[src/rtl/mastermind_round_ctrl.sv]
// mastermind_round_ctrl: round sequencer for two-player Mastermind.
// Turns enterA/enterB presses and letterIn into letter-store writes, runs the
// compare handshake with the scoring datapath, and tracks lives, roles and score.
// Ports:
//   clk, rst (async active-low), enterA/enterB (level buttons), letterIn[2:0]
//   cmp_done/exact_cnt[2:0]  : scorer result handshake
//   wr_en/wr_sel/wr_idx/wr_data : letter store write port (sel 0 code, 1 guess)
//   cmp_start : one-cycle compare request
//   maker, phase[2:0], lives[2:0], score_a/score_b[1:0], fb_exact[2:0], err
module mastermind_round_ctrl #(
  parameter int unsigned LIVES       = 3,
  parameter int unsigned WIN_SCORE   = 2,
  parameter int unsigned SHOW_CYCLES = 50
) (
  input  logic       clk,
  input  logic       rst,
  input  logic       enterA,
  input  logic       enterB,
  input  logic [2:0] letterIn,
  input  logic       cmp_done,
  input  logic [2:0] exact_cnt,
  output logic       wr_en,
  output logic       wr_sel,
  output logic [1:0] wr_idx,
  output logic [2:0] wr_data,
  output logic       cmp_start,
  output logic       maker,
  output logic [2:0] phase,
  output logic [2:0] lives,
  output logic [1:0] score_a,
  output logic [1:0] score_b,
  output logic [2:0] fb_exact,
  output logic       err
);

  localparam logic [2:0] PH_IDLE      = 3'd0;
  localparam logic [2:0] PH_CODE      = 3'd1;
  localparam logic [2:0] PH_GUESS     = 3'd2;
  localparam logic [2:0] PH_CMP       = 3'd3;
  localparam logic [2:0] PH_SHOW      = 3'd4;
  localparam logic [2:0] PH_ROUND_END = 3'd5;
  localparam logic [2:0] PH_OVER      = 3'd6;

  localparam int unsigned     CNT_W      = (SHOW_CYCLES > 1) ? $clog2(SHOW_CYCLES) : 1;
  localparam logic [CNT_W-1:0] CNT_LOAD  = CNT_W'(SHOW_CYCLES - 1);
  localparam logic [2:0]      LIVES_INIT = 3'(LIVES);
  localparam logic [1:0]      WIN_L      = 2'(WIN_SCORE);

  logic             enter_a_d, enter_b_d;
  logic [1:0]       idx;
  logic [CNT_W-1:0] cnt;

  logic [2:0]       phase_n, lives_n, fb_exact_n, wr_data_n;
  logic [1:0]       idx_n, score_a_n, score_b_n, wr_idx_n;
  logic [CNT_W-1:0] cnt_n;
  logic             maker_n, wr_en_n, wr_sel_n, cmp_start_n, err_n;

  logic press_a, press_b, maker_press, breaker_press, accepted, letter_ok;

  function automatic logic [1:0] sat_inc(input logic [1:0] v);
    return (v == 2'd3) ? v : v + 2'd1;
  endfunction

  // Rising-edge press detection and role mapping
  always_comb begin
    press_a       = enterA & ~enter_a_d;
    press_b       = enterB & ~enter_b_d;
    maker_press   = maker ? press_b : press_a;
    breaker_press = maker ? press_a : press_b;
    accepted      = (phase == PH_CODE) ? maker_press : breaker_press;
    letter_ok     = (letterIn != 3'b111);
  end

  // Next-state and registered-output logic
  always_comb begin
    phase_n     = phase;
    idx_n       = idx;
    lives_n     = lives;
    score_a_n   = score_a;
    score_b_n   = score_b;
    fb_exact_n  = fb_exact;
    maker_n     = maker;
    cnt_n       = cnt;
    wr_en_n     = 1'b0;
    wr_sel_n    = wr_sel;
    wr_idx_n    = wr_idx;
    wr_data_n   = wr_data;
    cmp_start_n = 1'b0;
    err_n       = 1'b0;

    case (phase)
      PH_IDLE: begin
        if (press_a || press_b) begin
          maker_n = 1'b0;
          lives_n = LIVES_INIT;
          idx_n   = 2'd0;
          phase_n = PH_CODE;
        end
      end

      PH_CODE, PH_GUESS: begin
        if (wr_en) begin
          // The write issued last cycle commits here: advance idx / phase.
          if (idx == 2'd3) begin
            idx_n = 2'd0;
            if (phase == PH_CODE) begin
              phase_n = PH_GUESS;
            end else begin
              phase_n     = PH_CMP;
              cmp_start_n = 1'b1;
            end
          end else begin
            idx_n = idx + 2'd1;
          end
        end else if (accepted) begin
          if (letter_ok) begin
            wr_en_n   = 1'b1;
            wr_sel_n  = (phase == PH_GUESS);
            wr_idx_n  = idx;
            wr_data_n = letterIn;
          end else begin
            err_n = 1'b1;
          end
        end
      end

      PH_CMP: begin
        if (cmp_done) begin
          // Out-of-range results are scored as a near miss, never a win.
          fb_exact_n = (exact_cnt > 3'd4) ? 3'd3 : exact_cnt;
          cnt_n      = CNT_LOAD;
          phase_n    = PH_SHOW;
        end
      end

      PH_SHOW: begin
        if (cnt == '0) begin
          if (fb_exact == 3'd4) begin
            if (maker) score_a_n = sat_inc(score_a);
            else       score_b_n = sat_inc(score_b);
            cnt_n   = CNT_LOAD;
            phase_n = PH_ROUND_END;
          end else begin
            lives_n = lives - 3'd1;
            if (lives <= 3'd1) begin
              if (maker) score_b_n = sat_inc(score_b);
              else       score_a_n = sat_inc(score_a);
              cnt_n   = CNT_LOAD;
              phase_n = PH_ROUND_END;
            end else begin
              idx_n   = 2'd0;
              phase_n = PH_GUESS;
            end
          end
        end else begin
          cnt_n = cnt - CNT_W'(1);
        end
      end

      PH_ROUND_END: begin
        if (cnt == '0) begin
          if ((score_a >= WIN_L) || (score_b >= WIN_L)) begin
            phase_n = PH_OVER;
          end else begin
            maker_n = ~maker;
            lives_n = LIVES_INIT;
            idx_n   = 2'd0;
            phase_n = PH_CODE;
          end
        end else begin
          cnt_n = cnt - CNT_W'(1);
        end
      end

      PH_OVER: begin
        if (press_a) begin
          score_a_n  = 2'd0;
          score_b_n  = 2'd0;
          maker_n    = 1'b0;
          fb_exact_n = 3'd0;
          phase_n    = PH_IDLE;
        end
      end

      default: phase_n = PH_IDLE;
    endcase
  end

  // State register
  always_ff @(posedge clk or negedge rst) begin
    if (!rst) begin
      phase     <= PH_IDLE;
      idx       <= 2'd0;
      lives     <= LIVES_INIT;
      score_a   <= 2'd0;
      score_b   <= 2'd0;
      fb_exact  <= 3'd0;
      maker     <= 1'b0;
      cnt       <= '0;
      enter_a_d <= 1'b0;
      enter_b_d <= 1'b0;
      wr_en     <= 1'b0;
      wr_sel    <= 1'b0;
      wr_idx    <= 2'd0;
      wr_data   <= 3'd0;
      cmp_start <= 1'b0;
      err       <= 1'b0;
    end else begin
      phase     <= phase_n;
      idx       <= idx_n;
      lives     <= lives_n;
      score_a   <= score_a_n;
      score_b   <= score_b_n;
      fb_exact  <= fb_exact_n;
      maker     <= maker_n;
      cnt       <= cnt_n;
      enter_a_d <= enterA;
      enter_b_d <= enterB;
      wr_en     <= wr_en_n;
      wr_sel    <= wr_sel_n;
      wr_idx    <= wr_idx_n;
      wr_data   <= wr_data_n;
      cmp_start <= cmp_start_n;
      err       <= err_n;
    end
  end

endmodule

[config.mk]
export PLATFORM = asap7
export DESIGN_NAME = mastermind_round_ctrl
export DESIGN_NICKNAME = d
export VERILOG_FILES = /design/src/rtl/mastermind_round_ctrl.sv
export SDC_FILE = /design/constraint.sdc
export NUM_CORES = 1
export LEC_CHECK = 0
export ABC_AREA = 0
export ABC_CLOCK_PERIOD_IN_PS = 710
export BUFFER_PORTS_ARGS = -buffer_cell BUFx2_ASAP7_75t_R
export CORE_MARGIN = 3
export CORE_UTILIZATION = 62
export CORNER = TC
export DETAILED_ROUTE_END_ITERATION = 7
export PLACE_DENSITY = 0.87
export SYNTH_ARGS = -nofsm -noshare
export SYNTH_HDL_FRONTEND = slang
export SYNTH_SLANG_ARGS = --single-unit
[constraint.sdc]
# times in ps, capacitances in fF
create_clock -name clk -period 710 [get_ports clk]
set_input_delay 35.5 -clock clk [delete_from_list [all_inputs] [get_ports clk]]
set_output_delay 35.5 -clock clk [all_outputs]
set_load 2 [all_outputs]
==> summary.txt, run 1 <==
fmax - 2570 MHz
mean post-synth cell area - 0.136 sq um
max_slew headroom - 0.550
via/cell ratio - 6.65
Vias - 2262
max capacitance violation total - 0
fin util - 0.794
Hold Crit Class - in2async
H-tree Lvls - 2
vias in the first global route - 2006
crit path max-delay cell type - DFFASRHQNx1
CP Capture Type - flip-flop
post-route design area - 35.3 sq um
worst skew pair latency - 54 ps
status - finished, violations left
commonest cells after routing, fill and taps aside - BUFx2 (45), DFFASRHQNx1 (33), TIEHIx1 (33)
final non-filler cell total - 340
hold_buf cts - 7
CP Launch Type - flip-flop
die width - 12.9 microns
core area - 44.4 sq um
Cells after DPL - 325
RSZ-0062 raised after global routing - no
Critical Path RT - 749 ps
max incr delay on CP - 117 ps
Post-Syn Area - 29.6 sq um
Crit Path Max Fanout - 15
Post-Route Setup TNS - 0 ps
VDD IR max - 1.95 mV
failing checks - hold timing
clock slew at reported path FFs - 35 ps
final net count - 302
clock sinks - 33
Worst Skew - 5.97 ps
Final Routed Wirelength - 622 microns
Total Routing Usage GR - 0.0462
TritonRoute pass-1 iters - 3
port buffer count - 33
die area - 167 sq um
area of placed instances - 34.2 sq um
pwr/cell area - 9120 nW/um^2
share of layout cells above drive strength 1 - 0.332
synth warn - 1
# rows - 24
worst hold slack - -0.186 ps
Syn-to-layout area delta - 19.4%
first-pass GRT wire length - 988 microns
post-CTS sizing - 0
Gate Count Post-Synth - 218
post-CTS setup buffers - 0
drt wl/cell - 1.83 microns
Starting DRT DRC Count - 57
setup violators final - 0
Pleak - 23.8 nW
critical-path cell list - INVx1 -> AND3x1 -> AND2x2 -> OR3x1 -> OA211x2 -> INVx1
Longest Clk Path Bufs - 2
RePlAce Congestion - 0.535
Setup CP Type - reg2reg
Synth cell types - 33
CTS root buf - BUFx2
Antenna Cells - 0
CTS tree - done
Worst-Margin Slew - 144 ps
most common cell after layout, fill and taps aside - BUFx2
DRC viols - 0
Fin. Hold Viols - 1
Tcrit/Tclk final - 0.549
largest net degree at the start of global routing - 34
die height - 12.9 microns
Data arrival, critical path - 428 ps
CTS buffer count - 5
total gr overflow - 0
Starting Density - 0.665
most used cell, CP - INVx1
Final ANT Viol Nets - 0
Fillers - 243
Top Ports - 34
HPWL Detailed - 496 microns
Final min period - 390 ps
Final Max Slew Viols - 0
sequential fraction of the synthesis area - 0.423
Yosys reg bits - 33
==> final cells by class <==
type / instances / area, sq um / area share
clock inverters: 3 / 0.262 / 0.00743
tie cells: 33 / 1.44 / 0.0409
clock buffers: 5 / 0.365 / 0.0103
repair buffers: 40 / 2.92 / 0.0826
flip-flops and latches: 33 / 12.5 / 0.354
multi-input cells: 144 / 14.9 / 0.421
well taps: 48 / 1.40 / 0.0397
inverters: 34 / 1.53 / 0.0434
==> critical path, delay by kind of cell (launching register included) <==
kind | cells | cell delay [ps]
simple gates | 3 | 126
compound gates | 1 | 45
buf+inv | 2 | 82
flops | 1 | 117
==> sequential cells by signal (all words and copies together) (netlist names), 2 cells and up <==
register and cells:
phase 3, wr_data 3, cnt 6, score_a 2, idx 2, score_b 2
wr_idx 2, lives 3, fb_exact 3
==> power breakdown <==
group / total, mW / internal (mW) / switching (mW)
Sequential: 0.105 / 0.0786 / 0.0263
Clock: 0.0308 / 0.00934 / 0.0215
Combinational: 0.186 / 0.0872 / 0.0991
Total: 0.322 / 0.175 / 0.147
==> path summary, 6_finish.rpt <==
check                      cells past startpoint                      end  slack [ps]                 start
max                                            6       cnt[2]$_DFFE_PN0P_         320  phase[1]$_DFFE_PN0P_
min                                            1     lives[2]$_DFFE_PN0P_        -0.2                   rst
max reg2reg                                    6       cnt[2]$_DFFE_PN0P_         320  phase[1]$_DFFE_PN0P_
min reg2reg                                    1    wr_idx[1]$_DFFE_PN0P_          61    idx[1]$_DFFE_PN0P_
max in group asynchronous                      1     lives[1]$_DFFE_PN1P_         644                   rst
min in group clk                               2  fb_exact[0]$_DFFE_PN0P_           6              cmp_done
==> through the flow <==
step	setup slack (ps)	hold WS, ps	power [mW]
final	320	-0.186	0.322
after floorplan	429	8.83	0.263
after global placement	337	43.0	0.290
after detailed placement	330	43.4	0.292
after global routing	311	1.53	0.335
after CTS	324	1.03	0.322
==> cell families after synthesis <==
| kind of cell | after synthesis | share of synthesized area |
|---|---|---|
| xor+xnor | 1 | 0.00543 |
| compound gates | 58 | 0.229 |
| other cells | 1 | 0.00148 |
| flops | 33 | 0.423 |
| buf+inv | 40 | 0.0720 |
| simple gates | 85 | 0.269 |
==> synthesized netlist by cell type, drive strengths merged <==
cell type  number  area (sq um)
AND2           21          1.84
AND3           12          1.05
AND4            7         0.714
AO21           19          1.66
AO211           1         0.233
AO221           3         0.467
AO31            2         0.467
AO32            5         0.583
AOI21           6         0.700
AOI211          1         0.175
BUF             6         0.598
DFFASRHQN      33          12.5
INV            34          1.53
NAND2          15          1.37
NAND3           3         0.481
NOR2           10         0.875
NOR3            1         0.160
OA21            9         0.919
OA211           4         0.467
OA22            2         0.292
OA31            1         0.219
OAI21           5         0.583
OR2             2         0.175
OR3            10         0.875
OR4             4         0.408
TIEHI           1        0.0437
XOR2            1         0.160
==> routing by layer <==
metal | vias to the layer above | track usage | routed length, microns
M7 | - | 0 | 0
M6 | 0 | 0 | 0
M5 | 0 | 0.0146 | 24
M4 | 23 | 0.0239 | 93
M3 | 176 | 0.0906 | 306
M2 | 1205 | 0.0960 | 198
M1 | 858 | - | -
(Power assumes the default switching activity.)
==> run 2: changes to the inputs <==
ABC_CLOCK_PERIOD_IN_PS = 400   (was 710)
CORE_UTILIZATION = 57   (was 62)
PLACE_DENSITY = 0.81   (was 0.87)
clock period = 400 ps   (was 710 ps; I/O delays follow)
==> run 2 against run 1 <==
The flow now finishes without violations. Sequential power increased by 66%. Worst hold slack improved by 3.2 ps. Maximum frequency rose by 25%. Setup slack got worse by 230 ps. Global-route usage is 0.34 points lower. Design area rose by 1.9%. Clock power rose by 75%. Via count is 1.2% lower. Utilization shrank 4.7 points. Non-clock buffer count up 8. Final cell count is 2.6% higher. Critical endpoint is now phase[1]$_DFFE_PN0P_. Largest cell class unchanged.
==> summary.txt, run 2 (same netlist as run 1, synthesis figures left out) <==
status - completed
Worst Skew - 4.45 ps
first-pass GRT wire length - 981 microns
drt wl/cell - 1.79 microns
Pleak - 24.4 nW
Hold Crit Class - in2async
total gr overflow - 0
Final Routed Wirelength - 624 microns
Fin. Hold Viols - 0
Top Ports - 34
HPWL Detailed - 489 microns
# rows - 25
Syn-to-layout area delta - 21.7%
Cells after DPL - 330
CP Launch Point - phase[0]$_DFFE_PN0P_
Starting Density - 0.614
Final Max Slew Viols - 0
die height - 13.2 microns
DR WL M3 - 296 microns
CTS root buf - BUFx2
CP Capture Type - flip-flop
most flop-heavy register - cnt
clock sinks - 33
CP top delay family - simple AND/OR/NAND/NOR gates
Largest register FFs - 6
post-CTS sizing - 0
fin util - 0.748
Post-Route Setup TNS - 0 ps
largest net degree at the start of global routing - 34
die width - 13.2 microns
Data arrival, critical path - 359 ps
top routing layer in use - M5
WL M2 - 209 microns
WP buf/inv - 1
core area - 48.1 sq um
worst skew pair latency - 50 ps
Vias - 2234
max incr delay on CP - 95 ps
RSZ-0062 raised after global routing - no
TritonRoute pass-1 iters - 4
RePlAce Congestion - 0.508
share of layout cells above drive strength 1 - 0.348
routed length on M4 - 86 microns
Critical Path Stages - 6
post-route design area - 36.0 sq um
Final ANT Viol Nets - 0
Starting DRT DRC Count - 37
max capacitance violation total - 0
CTS tree - done
area of placed instances - 34.5 sq um
Total Routing Usage GR - 0.0428
critical-path cell list - BUFx3 -> AND3x1 -> AO221x2 -> OR3x1 -> OR4x1 -> OA21x2
reg2reg start - phase[0]$_DFFE_PN0P_
commonest cells after routing, fill and taps aside - BUFx2 (51), DFFASRHQNx1 (33), TIEHIx1 (33)
Worst-Margin Slew - 150 ps
final setup margin - 87.1 ps
H-tree Lvls - 2
CP Launch Type - flip-flop
die area - 174 sq um
fmax - 3200 MHz
pwr/cell area - 16100 nW/um^2
final non-filler cell total - 349
Critical Path RT - 446 ps
Tcrit/Tclk final - 0.782
VDD IR max - 3.55 mV
Antenna Cells - 0
DRC viols - 0
vias in the first global route - 2001
Longest Clk Path Bufs - 2
clock slew at reported path FFs - 30 ps
R2R cell count - 6
CTS buffer count - 5
via/cell ratio - 6.40
max_slew headroom - 0.531
setup violators final - 0
Final min period - 313 ps
most common cell after layout, fill and taps aside - BUFx2
crit path max-delay cell type - DFFASRHQNx1
Setup CP Type - reg2reg
Crit Path Max Fanout - 9
port buffer count - 33
DP Worst Slack - 92.5 ps
final net count - 310
==> run 2: cell count changes in the layout (fill, tap and decap cells not counted), sizes merged <==
cell and change:
BUF +10, INV -3
==> run 2: where the power goes <==
group | switching, mW | total (mW) | internal [mW]
Combinational | 0.190 | 0.350 | 0.160
Clock | 0.0303 | 0.0539 | 0.0235
Sequential | 0.0338 | 0.174 | 0.140
==> run 2: layout make-up <==
cell class                      instances  area, sq um
Clock buffer                            7        0.612
Fill cell                             265         12.1
Inverter                               34         1.53
Multi-Input combinational cell        144         14.9
Sequential cell                        33         12.5
Tap cell                               50         1.46
Tie cell                               33         1.44
Timing Repair Buffer                   48         3.54
==> run 2: final timing paths <==
path / to / slack, ps
setup / recovery: phase[1]$_DFFE_PN0P_ / 87
hold / removal: score_b[0]$_DFFE_PN0P_ / 3
setup reg to reg: phase[1]$_DFFE_PN0P_ / 87
hold reg to reg: wr_idx[1]$_DFFE_PN0P_ / 65
max in group asynchronous: lives[0]$_DFFE_PN1P_ / 332
min in group clk: wr_data[1]$_DFFE_PN0P_ / 4
==> run 2: metrics by stage <==
stage	hold WS (ps)	power, mW
4_1_cts	0.387	0.578
3_5_place_dp	27.8	0.524
5_1_grt	0.538	0.602
2_1_floorplan	-6.67	0.467
3_3_place_gp	27.7	0.522
6_report	3.05	0.578
==> run 2: repair_timing <==
item,4_1_cts,5_1_grt
setup buffers,0,0
hold buffers,9,3
endpoints found under the hold margin,38,3
==> run 2: per-layer routing <==
layer	global-route usage	up-vias
M4	0.0253	21
M7	0	-
M1	-	873
M5	0.0171	0
M3	0.0823	158
M2	0.0844	1182
M6	0	0
==> run 3: changes to the inputs <==
ABC_CLOCK_PERIOD_IN_PS = 295   (was 400)
clock period = 295 ps   (was 400 ps; I/O delays follow)
==> run 3 against run 2 <==
Clock-buffer cell count is 1 higher. Non-clock buffer count is 26 higher. Highest routed layer unchanged. Critical endpoint is now lives[2]$_DFFE_PN0P_. Sequential share of layout area is 2.1 points lower. Power is 45% higher. Critical path depth stayed put. Critical path type unchanged. Utilization is 4.9 points higher. First-iteration DRC count is 92% higher.
==> summary.txt, run 3 (same netlist as run 1, synthesis figures left out) <==
total gr overflow - 0
Final min period - 287 ps
CTS root buf - BUFx2
most common cell after layout, fill and taps aside - BUFx2
Starting DRT DRC Count - 71
Tcrit/Tclk final - 0.971
Setup crit end - lives[2]$_DFFE_PN0P_
Fillers - 245
via/cell ratio - 6.18
fmax - 3490 MHz
max_slew headroom - 0.550
clock sinks - 33
CP Launch Type - flip-flop
Reg2Reg Capture Point - lives[2]$_DFFE_PN0P_
VDD IR max - 4.88 mV
commonest cells after routing, fill and taps aside - BUFx2 (56), DFFASRHQNx1 (33), TIEHIx1 (33)
Largest register FFs - 6
Worst Skew - 4.10 ps
first-pass GRT wire length - 1.05 mm
Fin. Hold Viols - 0
area of placed instances - 36.4 sq um
Syn-to-layout area delta - 29.6%
Final ANT Viol Nets - 0
R2R cell count - 6
drt wl/cell - 1.73 microns
DR WL M3 - 314 microns
routed length on M4 - 98 microns
die width - 13.2 microns
final net count - 336
Total Routing Usage GR - 0.0459
setup violators final - 0
crit path max-delay cell type - DFFASRHQNx1
largest net degree at the start of global routing - 34
most flop-heavy register - cnt
DP Worst Slack - 6.67 ps
Vias - 2325
reg2reg setup slack - 8 ps
RSZ-0062 raised after global routing - no
Crit Path Max Fanout - 6
die area - 174 sq um
port buffer count - 33
CTS buffer count - 5
CP Capture Type - flip-flop
Post-Route Setup TNS - 0 ps
Final Max Slew Viols - 0
H-tree Lvls - 2
critical-path cell list - AND2x2 -> AND4x1 -> AO221x2 -> NOR2x1 -> AND2x2 -> AO21x1
CP Launch Point - phase[2]$_DFFE_PN0P_
fin util - 0.796
top routing layer in use - M5
HPWL Detailed - 512 microns
core area - 48.1 sq um
# rows - 25
Critical Path RT - 330 ps
RePlAce Congestion - 0.525
Worst-Margin Slew - 144 ps
DRC viols - 0
Starting Density - 0.614
status - completed
Longest Clk Path Bufs - 2
max capacitance violation total - 0
max incr delay on CP - 85 ps
Pleak - 28.1 nW
WL M2 - 214 microns
TritonRoute pass-1 iters - 4
Antenna Cells - 0
vias in the first global route - 2184
pwr/cell area - 21900 nW/um^2
Data arrival, critical path - 321 ps
Hold Crit Class - in2async
share of layout cells above drive strength 1 - 0.408
Final Routed Wirelength - 651 microns
reg2reg start - phase[2]$_DFFE_PN0P_
Setup CP Type - reg2reg
final setup margin - 8.46 ps
worst skew pair latency - 51 ps
Top Ports - 34
CTS tree - done
most used cell, CP - AND2x2
die height - 13.2 microns
post-route design area - 38.3 sq um
clock slew at reported path FFs - 29 ps
==> run 3: cell count changes in the layout (fill, tap and decap cells not counted) <==
cell | before | now
INVx2 | 3 | 4
BUFx3 | 3 | 24
INVx1 | 31 | 30
OR3x2 | 0 | 1
OR3x1 | 10 | 9
BUFx8 | 1 | 0
BUFx2 | 51 | 56
BUFx6f | 0 | 2
==> run 3: metal layers <==
layer / vias up / track usage
M5: 0 / 0.0157
M7: - / 0
M2: 1212 / 0.0898
M3: 163 / 0.0893
M6: 0 / 0
M4: 24 / 0.0289
M1: 926 / -
==> run 3: critical path: cells and delay by family (launching register included) <==
kind | cells | cell delay [ps]
AND/OR/NAND/NOR | 4 | 125
flip-flops | 1 | 85
AO/OA/AOI/OAI | 2 | 60
==> run 3: layout make-up <==
cell class / instances / area, sq um / area share
well taps: 50 / 1.46 / 0.0381
repair buffers: 74 / 5.89 / 0.154
clock buffers: 8 / 0.583 / 0.0152
flip-flops and latches: 33 / 12.5 / 0.326
tie cells: 33 / 1.44 / 0.0377
multi-input cells: 144 / 14.9 / 0.389
inverters: 34 / 1.55 / 0.0403
==> run 3: power by group <==
group          total, mW  switching, mW  internal (mW)
sequential         0.227         0.0378          0.189
clock             0.0687         0.0416         0.0271
combinational      0.542          0.277          0.265
total              0.838          0.356          0.482
==> run 3: stage by stage <==
stage / hold WS (ps) / cells / total power [mW]
after floorplan: -11.9 / 250 / 0.634
after global placement: 22.3 / 351 / 0.758
after detailed placement: 22.6 / 351 / 0.761
after CTS: 2.53 / 374 / 0.832
after global routing: 0.648 / 376 / 0.875
final: 0.869 / 376 / 0.838
==> run 3: worst min-delay path by stage <==
stage / endpoint / slack (ps) / cells past startpoint
after global placement: enter_b_d$_DFF_PN0_ / 22 / 1
after detailed placement: enter_b_d$_DFF_PN0_ / 23 / 1
after CTS: score_a[1]$_DFFE_PN0P_ / 3 / 2
after global routing: fb_exact[0]$_DFFE_PN0P_ / 0.6 / 3
final: lives[2]$_DFFE_PN0P_ / 0.9 / 2
after floorplan: lives[0]$_DFFE_PN1P_ / -12 / 0
==> run 3: what timing repair did <==
| action | in CTS | in global routing |
|---|---|---|
| setup buffers | 0 | 2 |
| endpoints found under the setup margin | 0 | 10 |
| gates resized for setup | 0 | 3 |
| hold endpoints to repair | 40 | 0 |
| hold buffers | 15 | 0 |
